===== src/rtl/sipo_pkg.sv =====
// Shared types and helpers for the serial-in/parallel-out deserializer.
package sipo_pkg;

    typedef enum logic {
        IDLE  = 1'b0,
        SHIFT = 1'b1
    } state_t;

    function automatic int unsigned cnt_w(input int unsigned width);
        return $clog2(width + 1);
    endfunction

endpackage


===== src/rtl/sipo_shift_reg.sv =====
// Serial capture register: clr seeds a new word with din, en shifts din in.
module sipo_shift_reg
    import sipo_pkg::*;
#(
    parameter int unsigned WIDTH     = 8,
    parameter bit          MSB_FIRST = 1'b1
) (
    input  logic             clk,
    input  logic             rst_n,
    input  logic             clr,
    input  logic             en,
    input  logic             din,
    output logic [WIDTH-1:0] q
);

    logic [WIDTH-1:0] seed;
    logic [WIDTH-1:0] shifted;

    // The first bit of a word sits where new bits enter: LSB when shifting left, MSB when shifting right.
    always_comb begin
        if (MSB_FIRST) begin
            seed    = {{(WIDTH-1){1'b0}}, din};
            shifted = {q[WIDTH-2:0], din};
        end else begin
            seed    = {din, {(WIDTH-1){1'b0}}};
            shifted = {din, q[WIDTH-1:1]};
        end
    end

    always_ff @(posedge clk) begin
        if (!rst_n) begin
            q <= '0;
        end else if (clr) begin
            q <= seed;
        end else if (en) begin
            q <= shifted;
        end
    end

endmodule


===== src/rtl/sipo_deserializer.sv =====
// Reassembles WIDTH-bit words from a framed serial stream into a valid/ready holding register.
module sipo_deserializer
    import sipo_pkg::*;
#(
    parameter int unsigned WIDTH     = 8,
    parameter bit          MSB_FIRST = 1'b1
) (
    input  logic             clk,
    input  logic             rst_n,
    input  logic             s_valid,
    input  logic             s_data,
    input  logic             s_start,
    output logic [WIDTH-1:0] p_data,
    output logic             p_valid,
    input  logic             p_ready,
    output logic             overrun,
    output logic             frame_err
);

    localparam int unsigned CW = cnt_w(WIDTH);

    state_t           state;
    logic [CW-1:0]    cnt;
    logic [WIDTH-1:0] q;
    logic [WIDTH-1:0] word;
    logic             clr;
    logic             en;
    logic             complete;
    logic             load;

    sipo_shift_reg #(
        .WIDTH     (WIDTH),
        .MSB_FIRST (MSB_FIRST)
    ) u_shift (
        .clk   (clk),
        .rst_n (rst_n),
        .clr   (clr),
        .en    (en),
        .din   (s_data),
        .q     (q)
    );

    // The completed word is formed combinationally so it reaches p_data on the same edge as the last bit.
    always_comb begin
        clr      = s_valid & s_start;
        en       = s_valid & ~s_start & (state == SHIFT);
        complete = en & (cnt == CW'(WIDTH - 1));
        load     = complete & (~p_valid | p_ready);
        if (MSB_FIRST) begin
            word = {q[WIDTH-2:0], s_data};
        end else begin
            word = {s_data, q[WIDTH-1:1]};
        end
    end

    always_ff @(posedge clk) begin
        if (!rst_n) begin
            state     <= IDLE;
            cnt       <= '0;
            p_data    <= '0;
            p_valid   <= 1'b0;
            overrun   <= 1'b0;
            frame_err <= 1'b0;
        end else begin
            frame_err <= clr & (state == SHIFT);
            overrun   <= complete & p_valid & ~p_ready;

            if (clr) begin
                state <= SHIFT;
                cnt   <= CW'(1);
            end else if (complete) begin
                state <= IDLE;
                cnt   <= '0;
            end else if (en) begin
                cnt <= cnt + CW'(1);
            end

            if (load) begin
                p_data  <= word;
                p_valid <= 1'b1;
            end else if (p_valid & p_ready) begin
                p_valid <= 1'b0;
            end
        end
    end

endmodule


===== config.mk =====
export PLATFORM = ihp-sg13g2
export DESIGN_NAME = sipo_deserializer
export DESIGN_NICKNAME = d
export VERILOG_FILES = /design/src/rtl/sipo_pkg.sv /design/src/rtl/sipo_shift_reg.sv /design/src/rtl/sipo_deserializer.sv
export SDC_FILE = /design/constraint.sdc
export NUM_CORES = 1
export LEC_CHECK = 0
export BUFFER_PORTS_ARGS = -buffer_cell sg13g2_buf_2
export CAP_MARGIN = 10
export CORE_AREA = 24 24 87 90
export DETAILED_ROUTE_END_ITERATION = 8
export DIE_AREA = 0 0 111 114
export HOLD_SLACK_MARGIN = 0.1
export PLACE_DENSITY = 0.78
export SKIP_CTS_REPAIR_TIMING = 1
export SYNTH_ARGS = -nofsm -noshare
export SYNTH_HDL_FRONTEND = slang
export SYNTH_SLANG_ARGS = --single-unit

===== constraint.sdc =====
create_clock -name clk -period 1.2 [get_ports clk]
set_clock_uncertainty 0.1 [all_clocks]
set_input_delay 0.36 -clock clk [delete_from_list [all_inputs] [get_ports clk]]
set_output_delay 0.36 -clock clk [all_outputs]
set_load 0.02 [all_outputs]

* Yosys cells after proc, flatten, opt, wreduce, memory -nomap -nowiden
Index checks and enable logic that the tools add are counted.
W data, S select, Z words.
** Operators by class
- Reduce and logical (&&, ||, !) cells :: 6
- Mux-type cells :: 9
- Equality and inequality tests :: 1
- Bitwise operators :: 14
- $add $sub $neg :: 1
** Operator list (number)
- $and A1 B1 Y1 :: 9
- $mux W1 :: 9
- $reduce_bool A2 Y1 :: 3
- $add A4 B1 Y4 const B :: 1
- $eq A4 B3 Y1 const B :: 1
- $not A1 Y1 :: 4
- $reduce_bool A3 Y1 :: 1
- $reduce_or A3 Y1 :: 1
- $reduce_or A2 Y1 :: 1
- $or A1 B1 Y1 :: 1
** Storage, ports and cells
- Input port bits :: 6
- Word-level logic and storage cells :: 40
- Register bits after elaboration :: 23

* Depth between registers and ports, before layout
Gate-level depths: netlist (run 1).
- Depth in word-level cells :: 6
- Gate-level depth with buffers :: 5
- Mapped depth without buffers :: 4

* Cells and area by module
Synthesis (run 1) repeated with hierarchy kept, for this count alone.
** Unflattened totals
- Cell total of the unflattened synthesis :: 108
- Area total of the unflattened synthesis :: 1957.7 um^2
** Modules (own cells, without submodules)
- sipo_deserializer :: area each 1299.1 um^2, cells an instance 72, instances 1
- sipo_shift_reg :: area each 658.6 um^2, cells an instance 36, instances 1

* Worst setup path after synthesis (run 1)
OpenSTA, ideal clock, no wires.
- Kind :: input -> register
- Start :: input port s_start
- End :: register p_data[3]
- Setup slack :: -0.020 ns
- Path buffers :: 1
- Cell stages on the path :: 5
- Data arrival time :: 0.994 ns
- Cell sequence :: nand2b_2 > nor4_2 > buf_8 > nand2b_1 > a21oi_1
** On the way
- Word-level cells in the longest chain between the ends :: 5
** RTL lines
- start: declaration :: RTL line sipo_deserializer.sv:12 : input logic s_start,
- $not A1 Y1 :: RTL line sipo_deserializer.sv:46 : en = s_valid & ~s_start & (state == SHIFT);
- $and A1 B1 Y1 (2 in a row) :: RTL line sipo_deserializer.sv:46
- $and A1 B1 Y1 :: RTL line sipo_deserializer.sv:47 : complete = en & (cnt == CW'(WIDTH - 1));
- $and A1 B1 Y1 :: RTL line sipo_deserializer.sv:48 : load = complete & (~p_valid | p_ready);
- end signal: assignment :: RTL line sipo_deserializer.sv:79 : p_data <= word;
- end: declaration :: RTL line sipo_deserializer.sv:13 : output logic [WIDTH-1:0] p_data,
Every way passes these cells.
A chain may end at the register's enable or synchronous reset.

* Final worst setup path (run 1)
- Start :: register cnt[2]
- End :: register p_data[0]
** On the way
- Word-level cells in the longest chain between the ends :: 3
** RTL lines
- start: declaration :: RTL line sipo_deserializer.sv:23 : logic [CW-1:0] cnt;
- start signal: assignment :: RTL line sipo_deserializer.sv:75 : cnt <= cnt + CW'(1);
- $eq A4 B3 Y1 :: RTL line sipo_deserializer.sv:47
- $and A1 B1 Y1 :: RTL line sipo_deserializer.sv:47
- $and A1 B1 Y1 :: RTL line sipo_deserializer.sv:48
Every way passes these cells.

==> summary.md, run 1 <==
* **signed area change from the synthesized netlist to the final layout** 22.1%
* **number of buffers inserted during clock tree synthesis** 5
* **library cell contributing the largest single delay on the critical path** sg13g2_dfrbpq_1
* **Placeable Area** 3800 um2
* **pin slew with the least headroom to its limit** 0.200 ns
* **Worst-path clk slew** 0.06 ns
* **max-slew violation total from the final report** 0
* **drt drc** 0
* **post-synthesis sequential element count** 23
* **biggest cell delay along the critical path** 0.23 ns
* **synth warn** 1
* **via-per-instance ratio** 5.21
* **total global routing track utilization** 3.43%
* **first-pass detailed-route iteration total** 4
* **ports placed on the boundary** 17
* **residual overflow from global routing** 0
* **setup violation total in the final timing report** 0
* **Placed Area** 2150 um2
* **power per cell area** 601 nW/um2
* **number of antenna violations at the first check in global routing** 0
* **worst-path fanout max** 8
* **number of max-fanout violations in the final report** 0
* **TritonCTS clock tree** done
* **floorplan row count** 16
* **remaining number of nets flagged by the antenna check after routing** 0
* **clock latency at the later pin of the worst-skew pair** 0.20 ns
* **net load switching power** 187 uW
* **CTS root buf** sg13g2_buf_2
* **part of the power in registers** 78.4%
* **count of port buffers added during placement** 16
* **beginning of the critical path** cnt[2]
* **Post-Syn Instances** 94
* **Required @ worst endpoint** 1.17 ns
* **number of sinks handled by clock tree synthesis** 23
* **Total Routed Length** 2890 um
* **CP Capture Type** flop
* **capturing point of the worst reg2reg path** p_data[0]
* **final hold vios** 0
* **overall die width** 111 um
* **internal power summed over all cells** 1.14 mW
* **relative slew slack** 92.0%
* **Buffers & Inverters on Critical Path** 1
* **antenna diode count** 0
* **Die Area** 12700 um2
* **number of stages on the worst setup path** 5
* **H-Tree Level Count** 2
* **total Metal3 wirelength after detailed routing** 1180 um
* **signal arrival time at the worst endpoint** 1.05 ns
* **post-synthesis sequential area ratio** 62.4%
* **area of combinational cells with multiple inputs** 622 um2
* **HPWL Detailed** 2320 um
* **final std cell area, no fill** 2210 um2
* **origin of the critical flop-to-flop path** cnt[2]
* **crit path launch type** flop
* **count of vias placed by the detailed router** 755
* **min Tclk post-route** 1.07 ns
* **number of library cell types mapped by synthesis** 25
* **vias in the first global route** 774
* **height of the die** 114 um
* **number of buffers on the longest clock path** 2
* **Worst R2R Path Depth** 5
* **Min-Delay Path Class** reg2reg
* **fraction of final layout cells with drive strength greater than 1** 20.7%
* **Metal4 routed WL** 31 um
* **post-DR wirelength/cell** 20.0 um
* **most frequent cells in the layout** 24 x sg13g2_buf_2, 23 x sg13g2_dfrbpq_1, 23 x sg13g2_tiehi, 11 x sg13g2_nand2b_1, 11 x sg13g2_a21oi_1
* **achievable clock frequency** 932 MHz
* **tap cells** 0
* **largest delay contributor family on the critical path** simple AND/OR/NAND/NOR gates
* **highest ir drop seen on vdd** 6200 uV
* **post-synthesis average cell area** 19.2 um2
* **most common cell after layout, fill and taps aside** sg13g2_buf_2
* **CP cell instances** nand3b_1 -> nor4_2 -> buf_2 -> nand2b_1 -> a21oi_1
* **termination of the worst setup path** p_data[0]
* **Seq. cell area** 1130 um2
* **share of the core filled with cells** 58.0%
* **Filler Cell Count** 212
* **post-route fraction of the period consumed by the critical path** 89.5%
* **area of the mapped netlist** 1810 um2
* **status** finished, final reports clean
* **combinational power share** 3.6%
* **power share of the clock group** 17.9%
* **maximum number of pins on one net before global-route repair** 9
* **static power due to leakage** 107 nW
* **last weighted congestion value of the routability-driven placer** 0.506
* **internal reg-to-reg setup slack** 0.13 ns
* **Final nets** 152
* **routed length on Metal2** 1680 um
* **setup repair after global routing missed its margin** false
* **switching fraction of total power** 14.1%
* **Final TNS setup** 0 ns
* **total of max-cap violations** 0
* **global-route wire length before repair** 4690 um
* **Starting Density** 47.5%
* **detailed router's first-iteration violation count** 32
* **worst setup path category** reg2reg
-- worst reg2reg max path, delay by kind of cell (launching register included) --
family,cells,stage delay (ns)
and+or+nand+nor,3,0.40
DFF,1,0.23
buffers and inverters,1,0.16
AOI/OAI and AO/OA,1,0.07
-- per-layer routing --
metal / vias to the layer above / GRT usage (%) / share of wire (%)
Metal4: 0 / 0 / 1.1
Metal1: 416 / - / -
Metal2: 327 / 9.14 / 58
Metal3: 12 / 5.14 / 41
Metal5: - / 0 / 0
-- state kept, by name, summed over array words and instances (netlist names) --
signal     count
cnt            4
overrun        1
state          1
p_valid        1
frame_err      1
p_data         8
u_shift.q      7
-- per-stage QoR --
step / hold WS (ns) / std cells / power, mW / worst slack, ns
finish: 0.197 / 145 / 1.33 / 0.127
global route: 0.218 / 145 / 1.37 / 0.0508
CTS: 0.201 / 145 / 1.33 / 0.0879
detailed placement: 0.183 / 139 / 1.11 / -0.0356
global placement: 0.162 / 139 / 1.10 / -0.00535
floorplan: 0.150 / 116 / 1.09 / 0.0295
-- cells in the mapped netlist --
cell type	count	area, um2
sg13g2_a21oi_1	11	99.8
sg13g2_a221oi_1	1	14.5
sg13g2_a22oi_1	6	65.1
sg13g2_and2_1	2	18.1
sg13g2_and3_1	2	25.4
sg13g2_buf_1	2	14.5
sg13g2_buf_8	1	23.6
sg13g2_dfrbpq_1	23	1130
sg13g2_inv_1	3	16.3
sg13g2_mux2_1	1	18.1
sg13g2_nand2_1	10	72.6
sg13g2_nand2_2	1	10.9
sg13g2_nand2b_1	11	99.8
sg13g2_nand2b_2	1	14.5
sg13g2_nand3_1	1	9.07
sg13g2_nand3b_1	1	12.7
sg13g2_nor2_1	7	50.8
sg13g2_nor2b_1	1	9.07
sg13g2_nor3_1	3	27.2
sg13g2_nor4_2	1	21.8
sg13g2_o21ai_1	1	9.07
sg13g2_or2_2	1	10.9
sg13g2_or3_2	1	14.5
sg13g2_tiehi	1	7.26
sg13g2_xor2_1	1	14.5
-- power groups by stage --
stage               clock [mW]  combinational (mW)  sequential [mW]
global route             0.275              0.0536             1.04
global placement             0              0.0443             1.06
finish                   0.238              0.0478             1.04
detailed placement           0              0.0461             1.06
floorplan                    0              0.0281             1.06
CTS                      0.248              0.0463             1.04
-- area by class of cell --
| cell class | instances | share of cell area (%) |
|---|---|---|
| Sequential cell | 23 | 51.1 |
| Inverter | 3 | 0.740 |
| Clock buffer | 5 | 2.06 |
| Multi-Input combinational cell | 64 | 28.2 |
| Timing Repair Buffer | 26 | 10.1 |
| Tie cell | 23 | 7.57 |
| Clock inverter | 1 | 0.247 |
-- worst min path at each step --
stage           start     end  slack (ns)  cells past startpoint
4_1_cts        cnt[3]  cnt[3]        0.20                      2
3_3_place_gp   cnt[3]  cnt[3]        0.16                      2
3_5_place_dp   cnt[3]  cnt[3]        0.18                      2
6_report       cnt[3]  cnt[3]        0.20                      2
2_1_floorplan  cnt[3]  cnt[3]        0.15                      2
5_1_grt        cnt[3]  cnt[3]        0.22                      2
-- cell families after synthesis --
group | Yosys count | share of synthesized area [%]
compound gates | 19 | 10.4
xor+xnor | 1 | 0.803
buf+inv | 6 | 3.01
flops | 23 | 62.4
mux | 1 | 1.00
other cells | 1 | 0.402
simple gates | 43 | 22.0
(Power assumes the default switching activity.)
==> run 2, diff against run 1 <==
--- a/config.mk
+++ b/config.mk
@@ -11,8 +11,7 @@
 export DETAILED_ROUTE_END_ITERATION = 8
 export DIE_AREA = 0 0 111 114
 export HOLD_SLACK_MARGIN = 0.1
-export PLACE_DENSITY = 0.78
-export SKIP_CTS_REPAIR_TIMING = 1
+export PLACE_DENSITY = 0.79
 export SYNTH_ARGS = -nofsm -noshare
 export SYNTH_HDL_FRONTEND = slang
 export SYNTH_SLANG_ARGS = --single-unit
==> summary.md, run 2 (synthesis gave the netlist of run 1 again) <==
* **status** finished, final reports clean
* **share of the core filled with cells** 58.0%, about the same
* **number of stages on the worst setup path** 5, unchanged
* **total of max-cap violations** 0, unchanged
* **CP Capture Type** flop
* **highest ir drop seen on vdd** 8100 uV, +31%
* **origin of the critical flop-to-flop path** state
* **tap cells** 0, unchanged
* **DP Cell Count** 139, unchanged
* **count of port buffers added during placement** 16, unchanged
* **max-slew violation total from the final report** 0, unchanged
* **Buffers & Inverters on Critical Path** 1, unchanged
* **total Metal3 wirelength after detailed routing** 1120 um, -4.7%
* **antenna diode count** 0, unchanged
* **floorplan row count** 16, unchanged
* **Final nets** 152, unchanged
* **number of antenna violations at the first check in global routing** 0, unchanged
* **Worst R2R Path Depth** 5, unchanged
* **Worst-path clk slew** 0.06 ns, about the same
* **Placed Area** 2150 um2, about the same
* **capturing point of the worst reg2reg path** p_data[6]
* **Top Registers** p_data (8), u_shift.q (7), cnt (4)
* **total global routing track utilization** 3.36%, -0.074 points
* **minimum hold slack** 0.196 ns, -0.00113 ns
* **register containing the most flip-flops in the final layout** p_data
* **number of max-fanout violations in the final report** 0, unchanged
* **most frequent cells in the layout** 23 x sg13g2_buf_2, 23 x sg13g2_dfrbpq_1, 23 x sg13g2_tiehi, 11 x sg13g2_nand2b_1, 11 x sg13g2_a21oi_1
* **largest delay contributor family on the critical path** simple AND/OR/NAND/NOR gates
* **post-layout total power** 1.32 mW, -0.71%
* **post-DR wirelength/cell** 19.3 um, -3.4%
* **worst setup path category** reg2reg
* **internal reg-to-reg setup slack** 0.15 ns, +0.02 ns
* **ports placed on the boundary** 17, unchanged
* **global-route wire length before repair** 4560 um, -2.8%
* **residual overflow from global routing** 0, unchanged
* **vias in the first global route** 768, -0.78%
* **final std cell area, no fill** 2200 um2, about the same
* **Die Area** 12700 um2, unchanged
* **Seq. cell area** 1130 um2, unchanged
* **remaining number of nets flagged by the antenna check after routing** 0, unchanged
* **power per cell area** 597 nW/um2, -0.63%
* **achievable clock frequency** 950 MHz, +2.0%
* **Min-Delay Path Depth** 2, unchanged
* **number of sinks handled by clock tree synthesis** 23, unchanged
* **first-pass detailed-route iteration total** 4, unchanged
* **static power due to leakage** 107 nW, +0.29%
* **TritonCTS clock tree** done
* **fraction of final layout cells with drive strength greater than 1** 20.0%, -0.69 points
* **routed length on Metal2** 1640 um, -2.3%
* **min Tclk post-route** 1.05 ns, -0.0210 ns
* **setup repair after global routing missed its margin** false
* **last weighted congestion value of the routability-driven placer** 0.505, -0.14%
* **Required @ worst endpoint** 1.15 ns, -0.02 ns
* **Min-Delay Path Class** reg2reg
* **number of buffers on the longest clock path** 2, unchanged
* **H-Tree Level Count** 2, unchanged
* **Placeable Area** 3800 um2, unchanged
* **post-route fraction of the period consumed by the critical path** 87.7%, -1.8 points
* **Starting Density** 47.5%, unchanged
* **termination of the worst setup path** p_data[6]
* **pin slew with the least headroom to its limit** 0.161 ns, -0.0390 ns
* **relative slew slack** 93.6%, +1.6 points
* **beginning of the critical path** state
* **via-per-instance ratio** 5.10, -2.0%
* **Final Instance Count excl. Fillers** 145, unchanged
* **drt drc** 0, unchanged
* **count of vias placed by the detailed router** 740, -2.0%
* **crit path launch type** flop
* **Post-CTS Repair Setup Buffers** 0
* **detailed router's first-iteration violation count** 23, -28%
* **number of buffers inserted during clock tree synthesis** 5, unchanged
* **HPWL Detailed** 2330 um, +0.42%
* **Filler Cell Count** 215, +1.4%
* **biggest cell delay along the critical path** 0.24 ns, about the same
* **signed area change from the synthesized netlist to the final layout** 22.0%, about the same
* **maximum number of pins on one net before global-route repair** 8, -1
* **signal arrival time at the worst endpoint** 1.01 ns, -0.04 ns
* **flip-flop count of the largest register, all copies and words added** 8, unchanged
* **library cell contributing the largest single delay on the critical path** sg13g2_dfrbpq_1
* **final hold vios** 0, unchanged
* **clock latency at the later pin of the worst-skew pair** 0.18 ns, -0.02 ns
* **CTS root buf** sg13g2_buf_2
* **Total Routed Length** 2800 um, -3.4%
* **overall die width** 111 um, unchanged
* **area of combinational cells with multiple inputs** 622 um2, unchanged
* **Metal4 routed WL** 29 um, -6.5%
* **CP cell instances** nand2_2 -> nor4_2 -> buf_1 -> nand2_1 -> a21oi_1
* **worst-path fanout max** 5, -3
* **height of the die** 114 um, unchanged
* **setup violation total in the final timing report** 0, unchanged
[run 2: changes by cell type in the layout (fill, tap and decap cells not counted)]
cell	delta
sg13g2_buf_2	-1
sg13g2_buf_1	+1
[run 2: area by class of cell]
type / count / share of cell area, %
flip-flops and latches: 23 / 51.1
multi-input cells: 64 / 28.2
repair buffers: 26 / 10.0
tie cells: 23 / 7.57
clock buffers: 5 / 2.06
inverters: 3 / 0.741
clock inverters: 1 / 0.247
[run 2: power by group]
| part | internal, mW | switching, mW |
|---|---|---|
| clock | 0.0858 | 0.144 |
| sequential | 1.04 | 0.00391 |
| combinational | 0.0165 | 0.0299 |
[run 2: worst min-delay path by stage]
| stage | from | to |
|---|---|---|
| finish | cnt[3] | cnt[3] |
| global route | cnt[3] | cnt[3] |
| CTS | cnt[3] | cnt[3] |
| detailed placement | cnt[3] | cnt[3] |
| global placement | cnt[3] | cnt[3] |
| floorplan | cnt[3] | cnt[3] |
[run 2: tightest hold or removal path: cells and delay by family (launching register included)]
kind / cells / cell delay, ns
DFF: 1 / 0.19
AOI/OAI and AO/OA: 1 / 0.03
and+or+nand+nor: 1 / 0.04
[run 2: routing by layer]
layer	part of all wire (%)	track usage (%)
Metal5	0	0
Metal4	1.0	0
Metal3	40	5.00
Metal2	59	8.99
[run 2: stage by stage]
stage	setup TNS [ns]	worst slack [ns]
finish	0	0.148
global route	0	0.0347
CTS	0	0.0860
detailed placement	-0.191	-0.0364
global placement	-0.00902	-0.00728
floorplan	0	0.0295
[run 2: timing repair]
item / in CTS / in global routing
endpoints found under the hold margin: 0 / 0
setup endpoints to repair: 0 / 5
hold buffers: 0 / 0
resized for setup: 0 / 1
